<file path="config.mk">
export PLATFORM = ihp-sg13g2
export DESIGN_NAME = num_display_scan
export DESIGN_NICKNAME = d
export VERILOG_FILES = /design/src/rtl/num_display_scan.sv
export SDC_FILE = /design/constraint.sdc
export NUM_CORES = 1
export LEC_CHECK = 0
export ABC_AREA = 1
export BUFFER_PORTS_ARGS = -buffer_cell sg13g2_buf_4
export CAP_MARGIN = 20
export CORE_ASPECT_RATIO = 0.7
export CORE_MARGIN = 20
export CORE_UTILIZATION = 45
export DETAILED_ROUTE_END_ITERATION = 7
export GPL_ROUTABILITY_DRIVEN = 0
export HOLD_SLACK_MARGIN = 0.15
export PLACE_DENSITY = 0.75
export SYNTH_ARGS = -nofsm -noshare
export SYNTH_HDL_FRONTEND = slang
export SYNTH_SLANG_ARGS = --single-unit
</file>
<file path="constraint.sdc">
create_clock -name clk_i -period 3.3 [get_ports clk_i]
set_input_delay 0.165 -clock clk_i [delete_from_list [all_inputs] [get_ports clk_i]]
set_output_delay 0.165 -clock clk_i [all_outputs]
set_load 0.1 [all_outputs]
</file>
<file path="src/rtl/num_display_scan.sv">
// Multiplexed 7-segment driver: captures a calculator number and scans its BCD digits
// onto one shared segment bus, handling decimal point, leading-zero blanking, sign and error.
package calc_pkg;
    localparam int NumDigits = 8;
    localparam int ExpW      = $clog2(NumDigits);

    typedef struct packed {
        logic                        error;
        logic                        sign;
        logic [ExpW-1:0]             exponent;
        logic [NumDigits-1:0][3:0]   significand;
    } num_t;

    // Segment order {a,b,c,d,e,f,g} on bits 6..0; anything that is not a BCD digit is dark.
    function automatic logic [6:0] bcd2segments(input logic [3:0] bcd);
        logic [6:0] seg;
        case (bcd)
            4'd0:    seg = 7'b1111110;
            4'd1:    seg = 7'b0110000;
            4'd2:    seg = 7'b1101101;
            4'd3:    seg = 7'b1111001;
            4'd4:    seg = 7'b0110011;
            4'd5:    seg = 7'b1011011;
            4'd6:    seg = 7'b1011111;
            4'd7:    seg = 7'b1110000;
            4'd8:    seg = 7'b1111111;
            4'd9:    seg = 7'b1111011;
            default: seg = 7'b0000000;
        endcase
        return seg;
    endfunction
endpackage

module num_display_scan #(
    parameter int ClkDiv = 1000
) (
    input  logic                           clk_i,
    input  logic                           rst_i,
    input  calc_pkg::num_t                 num_i,
    input  logic                           load_i,
    input  logic                           blank_i,
    output logic [6:0]                     segments_o,
    output logic                           dp_o,
    output logic [calc_pkg::NumDigits-1:0] digit_en_o,
    output logic                           minus_o
);
    localparam int NumDigits = calc_pkg::NumDigits;
    localparam int IdxW      = $clog2(NumDigits);
    localparam int DivW      = (ClkDiv > 1) ? $clog2(ClkDiv) : 1;
    localparam logic [DivW-1:0] DivMax = DivW'(ClkDiv - 1);
    localparam logic [IdxW-1:0] IdxMax = IdxW'(NumDigits - 1);
    localparam logic [6:0]      SegE   = 7'b1001111;

    calc_pkg::num_t    r_shadow;
    logic              r_blank;
    logic [DivW-1:0]   r_div;
    logic [IdxW-1:0]   r_idx;

    logic [3:0]            w_digit;
    logic                  w_upperNonZero;
    logic                  w_leadBlank;
    logic [6:0]            w_seg;
    logic                  w_dp;
    logic                  w_minus;
    logic [NumDigits-1:0]  w_en;

    always_ff @(posedge clk_i or posedge rst_i) begin
        if (rst_i) begin
            r_shadow <= '0;
            r_blank  <= 1'b0;
            r_div    <= '0;
            r_idx    <= '0;
        end else begin
            if (load_i) begin
                r_shadow <= num_i;
            end
            r_blank <= blank_i;
            if (r_div == DivMax) begin
                r_div <= '0;
                r_idx <= (r_idx == IdxMax) ? '0 : r_idx + 1'b1;
            end else begin
                r_div <= r_div + 1'b1;
            end
        end
    end

    // A digit is a leading zero only if it and every more significant digit are zero.
    always_comb begin
        w_upperNonZero = 1'b0;
        for (int j = 0; j < NumDigits; j++) begin
            if (j >= int'(r_idx) && r_shadow.significand[j] != 4'd0) begin
                w_upperNonZero = 1'b1;
            end
        end
    end

    always_comb begin
        w_digit     = r_shadow.significand[r_idx];
        w_leadBlank = (r_idx > r_shadow.exponent) && !w_upperNonZero;
        w_en        = NumDigits'(1) << r_idx;
        w_minus     = r_shadow.sign && !r_shadow.error && (r_shadow.significand != '0);
        w_seg       = '0;
        w_dp        = 1'b0;
        if (r_shadow.error) begin
            w_seg = (r_idx == '0) ? SegE : 7'b0000000;
        end else if (!w_leadBlank) begin
            w_seg = calc_pkg::bcd2segments(w_digit);
            w_dp  = (r_idx == r_shadow.exponent);
        end
    end

    always_ff @(posedge clk_i or posedge rst_i) begin
        if (rst_i) begin
            segments_o <= '0;
            dp_o       <= 1'b0;
            digit_en_o <= '0;
            minus_o    <= 1'b0;
        end else if (r_blank) begin
            segments_o <= '0;
            dp_o       <= 1'b0;
            digit_en_o <= '0;
            minus_o    <= 1'b0;
        end else begin
            segments_o <= w_seg;
            dp_o       <= w_dp;
            digit_en_o <= w_en;
            minus_o    <= w_minus;
        end
    end
endmodule

</file>
=== Word-level counts from Yosys, hierarchy flattened ===
Memory sizes are Yosys's and may differ from the RTL's.
Cells that the tools add are included.

* Register bits after elaboration: 68
* Memories kept: 1
* Logic and storage cells: 77
* ROM bits: 112
* Input bits: 41
* Output and inout bits: 17

* Order comparisons: 9
* Add/subtract/negate cells: 2
* Reductions and logical operators: 22
* Multiplexer cells: 21
* Equal/unequal tests: 3
* Shift-type cells: 1

{| class="wikitable"
|+ Memories
! name !! words !! bits a word !! rd ports !! clocked after memory_dff !! wr ports !! line !! source
|-
| (no name shown) || 16 || 7 || 1 || 0 || 0 || 17 || <nowiki>case (bcd)</nowiki>
|}

{| class="wikitable"
|+ Operators by type and width
! cell !! count
|-
| $reduce_bool 32->1 || 1
|-
| $reduce_bool 4->1 || 8
|-
| $mux 7 || 4
|-
| $bmux 4 s3 || 1
|-
| $mux 1 || 12
|-
| $add 10x1->10 const B || 1
|-
| $eq 10x10->1 const B || 1
|-
| $logic_and 1x1->1 || 10
|-
| $mux 10 || 1
|-
| $ge 3x3->1 const A || 3
|-
| $mux 8 || 1
|-
| $shl 1x3->8 const A || 1
|-
| $ge 1x3->1 const A || 2
|-
| $ge 2x3->1 const A || 2
|-
| $lt 3x4->1 const B || 1
|-
| $mux 4 || 1
|-
| $add 3x1->3 const B || 1
|-
| $eq 3x3->1 || 1
|-
| $eq 3x3->1 const B || 1
|-
| $gt 3x3->1 || 1
|-
| $logic_not 3->1 || 1
|-
| $mux 3 || 1
|-
| $logic_not 1->1 || 2
|}

=== Longest topological paths before layout ===
Gate-level depths: netlist (run 1).

* Depth after elaboration: 15
* Depth in mapped cells: 13
* Gate-level depth less buffers: 12

=== Least setup slack after synthesis (run 1) ===
OpenSTA, ideal clock, no wires.

* Path kind: reg-to-reg
* Start: register r_idx[0]
* End: register segments_o[1]
* Path buffers: 1
* Slack: 2,227 ps
* Data arrival time: 952 ps
* Stages on the path, launching flop included: 11
* Required time: 3,179 ps
* Period minus slack after synthesis: 1,073 ps
* Path through: dfrbpq_1 -> buf_8 -> nor2_2 -> nand2_2 -> o21ai_1 -> nand2b_1 -> nand2_2 -> o21ai_1 -> nand2b_1 -> nand2_1 -> nand2_1

* Word-level cells in the longest chain between the ends: 15
* Elaborated cells on any way between the ends: 33
* Classes of those cells: order compare: 8; mux: 14; reduce/logical: 10; memory: 1

{| class="wikitable"
|+ Ends and longest elaborated chain
! item !! line !! source
|-
| start: declaration || 57 || <nowiki>logic [IdxW-1:0] r_idx;</nowiki>
|-
| start signal: assignment || 80 || <nowiki>r_idx <= (r_idx == IdxMax) ? '0 : r_idx + 1'b1;</nowiki>
|-
| $ge 1x3->1 || 91 || <nowiki>if (j >= int'(r_idx) && r_shadow.significand[j] != 4'd0) begin</nowiki>
|-
| $logic_and 1x1->1 || 91 ||
|-
| $mux 1 (8 in a row) || 91 ||
|-
| $logic_not 1->1 || 99 || <nowiki>w_leadBlank = (r_idx > r_shadow.exponent) && !w_upperNonZero;</nowiki>
|-
| $logic_and 1x1->1 || 99 ||
|-
| $mux 7 || 106 || <nowiki>end else if (!w_leadBlank) begin</nowiki>
|-
| $mux 7 * || 104 || <nowiki>if (r_shadow.error) begin</nowiki>
|-
| $mux 7 * || 118 || <nowiki>end else if (r_blank) begin</nowiki>
|-
| end signal: assignment || 124 || <nowiki>segments_o <= w_seg;</nowiki>
|-
| end: declaration || 42 || <nowiki>output logic [6:0] segments_o,</nowiki>
|}

Mark *: on every way between the ends. The rest lies on a longest branch, timed or not. The select of a mux whose other input is x is not followed.
A chain may end at the register's enable or synchronous reset.

=== Worst setup path after layout (run 1) ===
* Start: register r_idx[1]
* End: register segments_o[4]

* Word-level cells in the longest chain between the ends: 15
* Elaborated cells on any way between the ends: 31
* Classes of those cells: order compare: 8; mux: 13; reduce/logical: 9; memory: 1

{| class="wikitable"
|+ Ends and longest elaborated chain
! item !! line
|-
| $ge 1x3->1 || 91
|-
| $logic_and 1x1->1 || 91
|-
| $mux 1 (8 in a row) || 91
|-
| $logic_not 1->1 || 99
|-
| $logic_and 1x1->1 || 99
|-
| $mux 7 * || 106
|-
| $mux 7 * || 104
|-
| $mux 7 * || 118
|}

Marked as above.

==> parameters.txt, run 1 <==
Parameter                              Value

Drt
  Via count ... between 2000 and 3000
  DR WL Metal4 ... between 200 and 300 um
  Routed wire per std cell ... 23.83 um
  Sum of routed wire length over all layers ... approximately 12000 um
  DR pass1 iterations ... 4
  Routed Metal3 length ... approximately 6000 um
  Length of routed wiring on Metal2 ... ~6000 um
  Number of DRC markers in iteration 0 ... between 100 and 150
  Vias per inst ... 5.467
  DR DRC count ... 0
  Remaining antenna violation count after routing ... 0
  Uppermost routed layer ... Metal4

Worst setup path
  Biggest cell delay along the critical path ... between 0.2 and 0.25 ns
  Worst setup SP type ... register
  FF-to-FF setup slack ... 1.73 ns
  Critical Path, Cell by Cell ... buf_1, buf_1, inv_4, nand2_2, o21ai_1, nand2b_1, nand2_2, nand2_1, nand2_1, nand2_1, nor2b_2, inv_1, a21oi_1
  Number of cells on the worst reg-to-reg path ... 13
  Maximum fanout along the worst path ... 8
  Data arrival, critical path ... around 1.7 ns
  Critical path buffer and inverter count ... 4
  Reg2reg end ... segments_o[4]
  Critical setup path kind ... register to register
  Worst r2r src ... r_idx[1]
  Top Family by Delay on Critical Path ... buffers and inverters
  CP required ... ~3.5 ns
  CP max stage cell ... dfrbpq_1
  Cell repeated most along the worst path ... nand2_1
  Crit. End Element ... register

Worst hold path
  Path class of the lowest-slack min-delay path ... primary input to register
  Depth of the worst hold-timing path ... 4
  Critical hold path startpoint ... load_i
  Hold-critical path endpoint ... r_shadow[21]

Logic synthesis
  Number of register bits inferred by synthesis ... a little under 70
  Most frequently used cell type in the post-synthesis netlist ... nand2_1
  Synthesized Nets ... around 400
  Mapped Avg Cell Area ... 16.63 um^2
  Leading post-synthesis cells by instance count ... 79 x nand2_1, 68 x dfrbpq_1, 55 x nor2_1, 30 x mux2_1, 28 x nand3_1
  Cell taking the most area after synthesis ... dfrbpq_1
  Synth unique cells ... 26
  Cell types occupying the most area after synthesis ... dfrbpq_1 55%, nand2_1 9.4%, mux2_1 8.9%
  Number of warning messages in the yosys log ... 1
  Cell area after synthesis ... roughly 0.006 mm^2
  Share of the synthesized area in the top cell type ... between 50% and 60%
  Synthesized instance count ... approximately 370
  Primary flip-flop cell chosen by synthesis mapping ... dfrbpq_1
  Sequential-to-total area share from yosys stat ... 54.59%

Pwr
  Leak ... about 370 nW
  Ratio of total power to cell area ... 285.2 mW/mm^2
  Worst supply voltage drop on vdd ... 5217 uV
  Sum of internal, switching and leakage power ... about 2.4 mW

STA
  Minimum period implied by the final worst setup slack ... around 1.6 ns
  Hold Fails Final Rpt ... 0
  Final clock skew ... ~0.0089 ns
  Max-slew headroom ... between 80% and 90%
  Final number of setup-violating endpoints ... 0
  Final Slew Violations ... 0
  Tcrit/Tclk final ... 47.63%
  Unrepaired setup endpoints after global routing ... no
  Number of max-fanout violations in the final report ... 1
  Highest achievable clock rate ... between 600 and 700 MHz
  Actual slew at the worst max-slew pin ... between 0.2 and 0.3 ns
  Summed negative setup slack over all endpoints ... 0 ns

Floorplanning
  Tap cell count ... 0
  Effective utilization at floorplan ... 46.55%
  Site row count ... 25
  Vert. Die Dim ... about 140 um
  Horiz. Die Dim ... between 150 and 200 um
  Full die area ... around 0.025 mm^2
  Top-level I/O count ... 58
  Area of the core region ... ~0.013 mm^2

CTS
  Clk slew on worst S/H paths ... 0.03 ns
  Resized cells post-CTS ... 0
  TritonCTS clock tree ... done
  Clock sink count ... 68
  Later-pin clock latency in the skew report ... 0.30 ns
  Inserted Clock Buffers ... 17
  Buffer cell driving the clock tree root ... buf_8
  Hold-fix buffer count after cts ... 43
  Total setup buffers inserted after CTS ... 0
  Depth of the CTS H-tree ... 4
  Clk buf depth ... 2

GRT
  Via count of the first global-routing pass ... around 3000
  Antenna violations before repair ... 0
  Maximum number of pins on one net before global-route repair ... 17
  Sum of overflow across all layers after global routing ... 0
  Total routing resource utilization after global routing ... between 6 and 7%
  Wire length of the first global-routing pass ... approximately 19000 um

Layout
  Area added between synthesis and finish ... 39.31%
  Finished Layout Cells ... between 500 and 600
  Number of nets in the layout ... between 500 and 600
  Share of final-layout standard cells stronger than drive strength 1 ... between 10% and 20%
  Area of all placed cells without fillers ... between 0.008 and 0.009 mm^2
  Number of inserted diodes ... 0

Run status
  Violated checks ... max-fanout violations
  Run status ... finished with violations

Placed design
  HPWL after detailed placement ... 9320 um
  Port buffer count ... 57
  Total instance count after detailed placement ... ~440
  Cell area after placement ... roughly 0.007 mm^2

Run
  Max-cap violations ... 0
## routing by layer
layer   track usage (%)  vias up
Metal1                -     1512
Metal2            15.64     1222
Metal3            12.21       54
Metal4                0        0
Metal5                0        -
## report_power, final
part           switching, mW  internal, mW  total [mW]
clock network          0.287         0.735        1.02
logic                  0.105         0.108       0.213
registers             0.0260          1.16        1.19
total                  0.419          2.01        2.42
## area by class of cell
class,instances,area [um^2]
Clock buffer,17,749.3
Clock inverter,12,65.32
Fill cell,622,4609
Inverter,25,152.4
Multi-Input combinational cell,264,2498
Sequential cell,68,3331
Timing Repair Buffer,124,1704
## flip-flops by register name, summed over array words and instances, names as in the netlist
register    count
segments_o      7
r_shadow       37
dp_o            1
r_blank         1
digit_en_o      8
minus_o         1
r_div          10
r_idx           3
## worst reg2reg max path, stage by stage, from the launching register on
cell	delay (ns)
dfrbpq_1	0.21
buf_1	0.18
buf_1	0.22
inv_4	0.08
nand2_2	0.08
o21ai_1	0.10
nand2b_1	0.12
nand2_2	0.07
nand2_1	0.07
nand2_1	0.04
nand2_1	0.07
nor2b_2	0.09
inv_1	0.06
a21oi_1	0.06
## worst max-delay path by stage
stage	from	end	slack (ns)	depth (start not counted)
floorplan	rst_i	digit_en_o[0]	1.74	1
global placement	r_idx[1]	segments_o[4]	1.86	13
detailed placement	r_idx[0]	segments_o[1]	1.77	11
CTS	r_idx[0]	segments_o[1]	1.78	11
global route	r_idx[1]	segments_o[4]	1.61	13
finish	r_idx[1]	segments_o[4]	1.73	13
## cells by family after synthesis
group | count (synthesis) | share of synthesized area [%]
AOI/OAI and AO/OA | 23 | 3.479
xor gates and xnor gates | 6 | 1.427
buffers and inverters | 35 | 4.460
DFF | 68 | 54.59
muxes | 30 | 8.921
and+or+nand+nor | 205 | 27.12
## placed cells by master (no fill, tap or decap), types with 2 or more instances in the layout
cell,Yosys,layout
a21oi_1,9,9
and2_1,2,2
buf_1,6,24
buf_16,0,16
buf_4,2,57
dfrbpq_1,68,68
dlygate4sd3_1,0,43
inv_1,22,34
inv_4,3,3
mux2_1,30,30
nand2_1,79,79
nand2_2,5,5
nand2b_1,6,6
nand3_1,28,28
nor2_1,55,55
nor2_2,4,4
nor2b_1,12,12
nor3_1,9,9
o21ai_1,13,13
xnor2_1,4,4
xor2_1,2,2
## metrics by stage
stage	utilization, %	hold WS, ns	setup slack (ns)
global route	64.84	0.2459	1.611
floorplan	-	0.1972	1.739
finish	64.84	0.2420	1.728
detailed placement	53.27	0.2583	1.774
CTS	64.84	0.2397	1.778
global placement	53.27	0.2573	1.864
Note: power is estimated with default switching activity, not from simulation.
==> run 2, diff against run 1 <==
==> constraint.sdc (replaced) <==
create_clock -name clk_i -period 1.6 [get_ports clk_i]
set_input_delay 0.08 -clock clk_i [delete_from_list [all_inputs] [get_ports clk_i]]
set_output_delay 0.08 -clock clk_i [all_outputs]
set_load 0.1 [all_outputs]
==> run 2 against run 1 <==
Net effect:
- hold slack got worse by 0.070 ns
- wire length rose by 0.18%
- count of clock-buffer cells in the layout did not move
- sequential power rose by 110%
- non-clock buffer count rose by 3
- the run still ends with max-fanout violations unresolved
- critical path depth fell by 1
- via count rose by 1.0%
- register-to-register slack got worse by 1.5 ns
- design area rose by 0.60%
- total power rose by 110%
- critical endpoint unchanged
==> parameters.txt, run 2 (synthesis results as in run 1) <==
Parameter                              Value

Layout
  Area of all placed cells without fillers ... between 0.008 and 0.009 mm^2
  Largest register by flop count ... r_shadow
  Commonest cells after routing, fill and taps aside ... 79 x nand2_1, 68 x dfrbpq_1, 57 x buf_4
  Finished Layout Cells ... between 500 and 600
  Flip-flop count of the largest register, all copies and words added ... 37
  Area added between synthesis and finish ... 40.14%
  Share of final-layout standard cells stronger than drive strength 1 ... between 10% and 20%
  Top Registers ... r_shadow (37), r_div (10), digit_en_o (8)
  Number of inserted diodes ... 0
  Final cell utilization of the core ... approximately two thirds
  Sequential cell area ... 0.003331 mm^2
  Filler cells ... approximately 590
  Area used by multi-input combinational logic ... 0.002498 mm^2
  Commonest non-fill, non-tap cell in the layout ... nand2_1
  Number of nets in the layout ... 544

STA
  Max-slew headroom ... between 80% and 90%
  Actual slew at the worst max-slew pin ... between 0.3 and 0.4 ns
  Worst hold slack after final layout ... about 0.17 ns
  Tcrit/Tclk final ... around 90%
  Number of max-fanout violations in the final report ... 1
  Minimum period implied by the final worst setup slack ... about 1.4 ns
  Hold Fails Final Rpt ... 0
  Final number of setup-violating endpoints ... 0
  Unrepaired setup endpoints after global routing ... no
  Final Slew Violations ... 0
  Final worst setup slack ... between 0.15 and 0.2 ns
  Summed negative setup slack over all endpoints ... 0 ns
  Highest achievable clock rate ... between 700 and 800 MHz
  Final clock skew ... just under 0.03 ns

CTS
  Depth of the CTS H-tree ... 4
  Clk buf depth ... 2
  Later-pin clock latency in the skew report ... 0.31 ns
  Clk slew on worst S/H paths ... around 0.03 ns
  Clock sink count ... 68
  Inserted Clock Buffers ... 17
  Total setup buffers inserted after CTS ... 0
  TritonCTS clock tree ... done
  Buffer cell driving the clock tree root ... buf_8

Floorplanning
  Horiz. Die Dim ... between 150 and 200 um
  Vert. Die Dim ... 137.4 um
  Full die area ... approximately 0.025 mm^2
  Tap cell count ... 0
  Area of the core region ... around 0.013 mm^2
  Site row count ... 25
  Top-level I/O count ... 58
  Effective utilization at floorplan ... between 40% and 50%

Drt
  Sum of routed wire length over all layers ... 12180 um
  Via count ... between 2000 and 3000
  Vias per inst ... approximately 5.5
  DR DRC count ... 0
  Routed wire per std cell ... approximately 24 um
  Remaining antenna violation count after routing ... 0
  Number of DRC markers in iteration 0 ... 84
  DR pass1 iterations ... 4

Worst setup path
  Worst r2r src ... r_idx[1]
  Worst setup SP type ... register
  Data arrival, critical path ... between 1.5 and 2 ns
  CP required ... ~1.8 ns
  FF-to-FF setup slack ... around 0.18 ns
  Maximum fanout along the worst path ... 8
  CP startpoint ... r_idx[1]
  Crit. End Element ... register
  Critical setup path kind ... register to register

Placed design
  Cell area after placement ... 0.007018 mm^2
  Total instance count after detailed placement ... 440
  Port buffer count ... 57
  HPWL after detailed placement ... ~9400 um
  Worst setup slack after placement ... ~0.21 ns

GRT
  Maximum number of pins on one net before global-route repair ... 17
  Sum of overflow across all layers after global routing ... 0
  Via count of the first global-routing pass ... between 2000 and 3000
  Wire length of the first global-routing pass ... about 19000 um
  Total routing resource utilization after global routing ... under 10%
  Antenna violations before repair ... 0

Pwr
  Sum of internal, switching and leakage power ... just over 5 mW
  Leak ... ~370 nW
  Worst supply voltage drop on vdd ... 20970 uV
  Ratio of total power to cell area ... between 500 and 600 mW/mm^2

Run status
  Violated checks ... max-fanout violations
  Run status ... finished with violations

Worst hold path
  Path class of the lowest-slack min-delay path ... primary input to asynchronous set/reset pin

Run
  Max-cap violations ... 0
## run 2: cell count changes in the layout (fill, tap and decap cells not counted)
| cell | change |
|---|---|
| buf_2 | +2 |
| buf_1 | -1 |
| buf_8 | +1 |
| dlygate4sd3_1 | +1 |
## run 2: layout make-up
cell class	count	share of cell area (%)
timing repair buffer	127	20.52
inverter	25	1.782
clock inverter	12	0.7638
multi-input combinational	264	29.22
sequential	68	38.96
clock buffer	17	8.763
## run 2: final timing paths
kind	to	depth (start not counted)
worst max-delay path	segments_o[4]	12
worst min-delay path	r_shadow[13]	2
worst max register to register	segments_o[4]	12
worst min register to register	minus_o	2
max in group asynchronous	r_shadow[11]	4
min in group clk_i	r_shadow[0]	4
## run 2: what timing repair did
action,CTS,global route
hold buffers,44,0
endpoints found under the hold margin,38,0
resized for setup,0,0
## run 2: per-layer routing
metal	share of wire, %	global-route usage [%]	wire [um]
Metal5	0	0	0
Metal4	3.0	0.05382	361
Metal3	50	12.50	6046
Metal2	47	15.36	5768
## run 2: power breakdown
part           switching [mW]  internal [mW]  total [mW]
Clock                   0.607           1.52        2.13
Combinational           0.220          0.229       0.449
Sequential             0.0552           2.40        2.45
Total                   0.882           4.15        5.03
## run 2: worst max-delay path, cell delays in order, from the launching register on
cell      delay (ns)
dfrbpq_1        0.21
buf_1           0.19
inv_4           0.08
nand2_2         0.08
o21ai_1         0.09
nand2b_1        0.11
nand2_2         0.07
nand2_1         0.09
nand2_1         0.05
nand2_1         0.08
nor2b_2         0.10
inv_1           0.06
a21oi_1         0.07
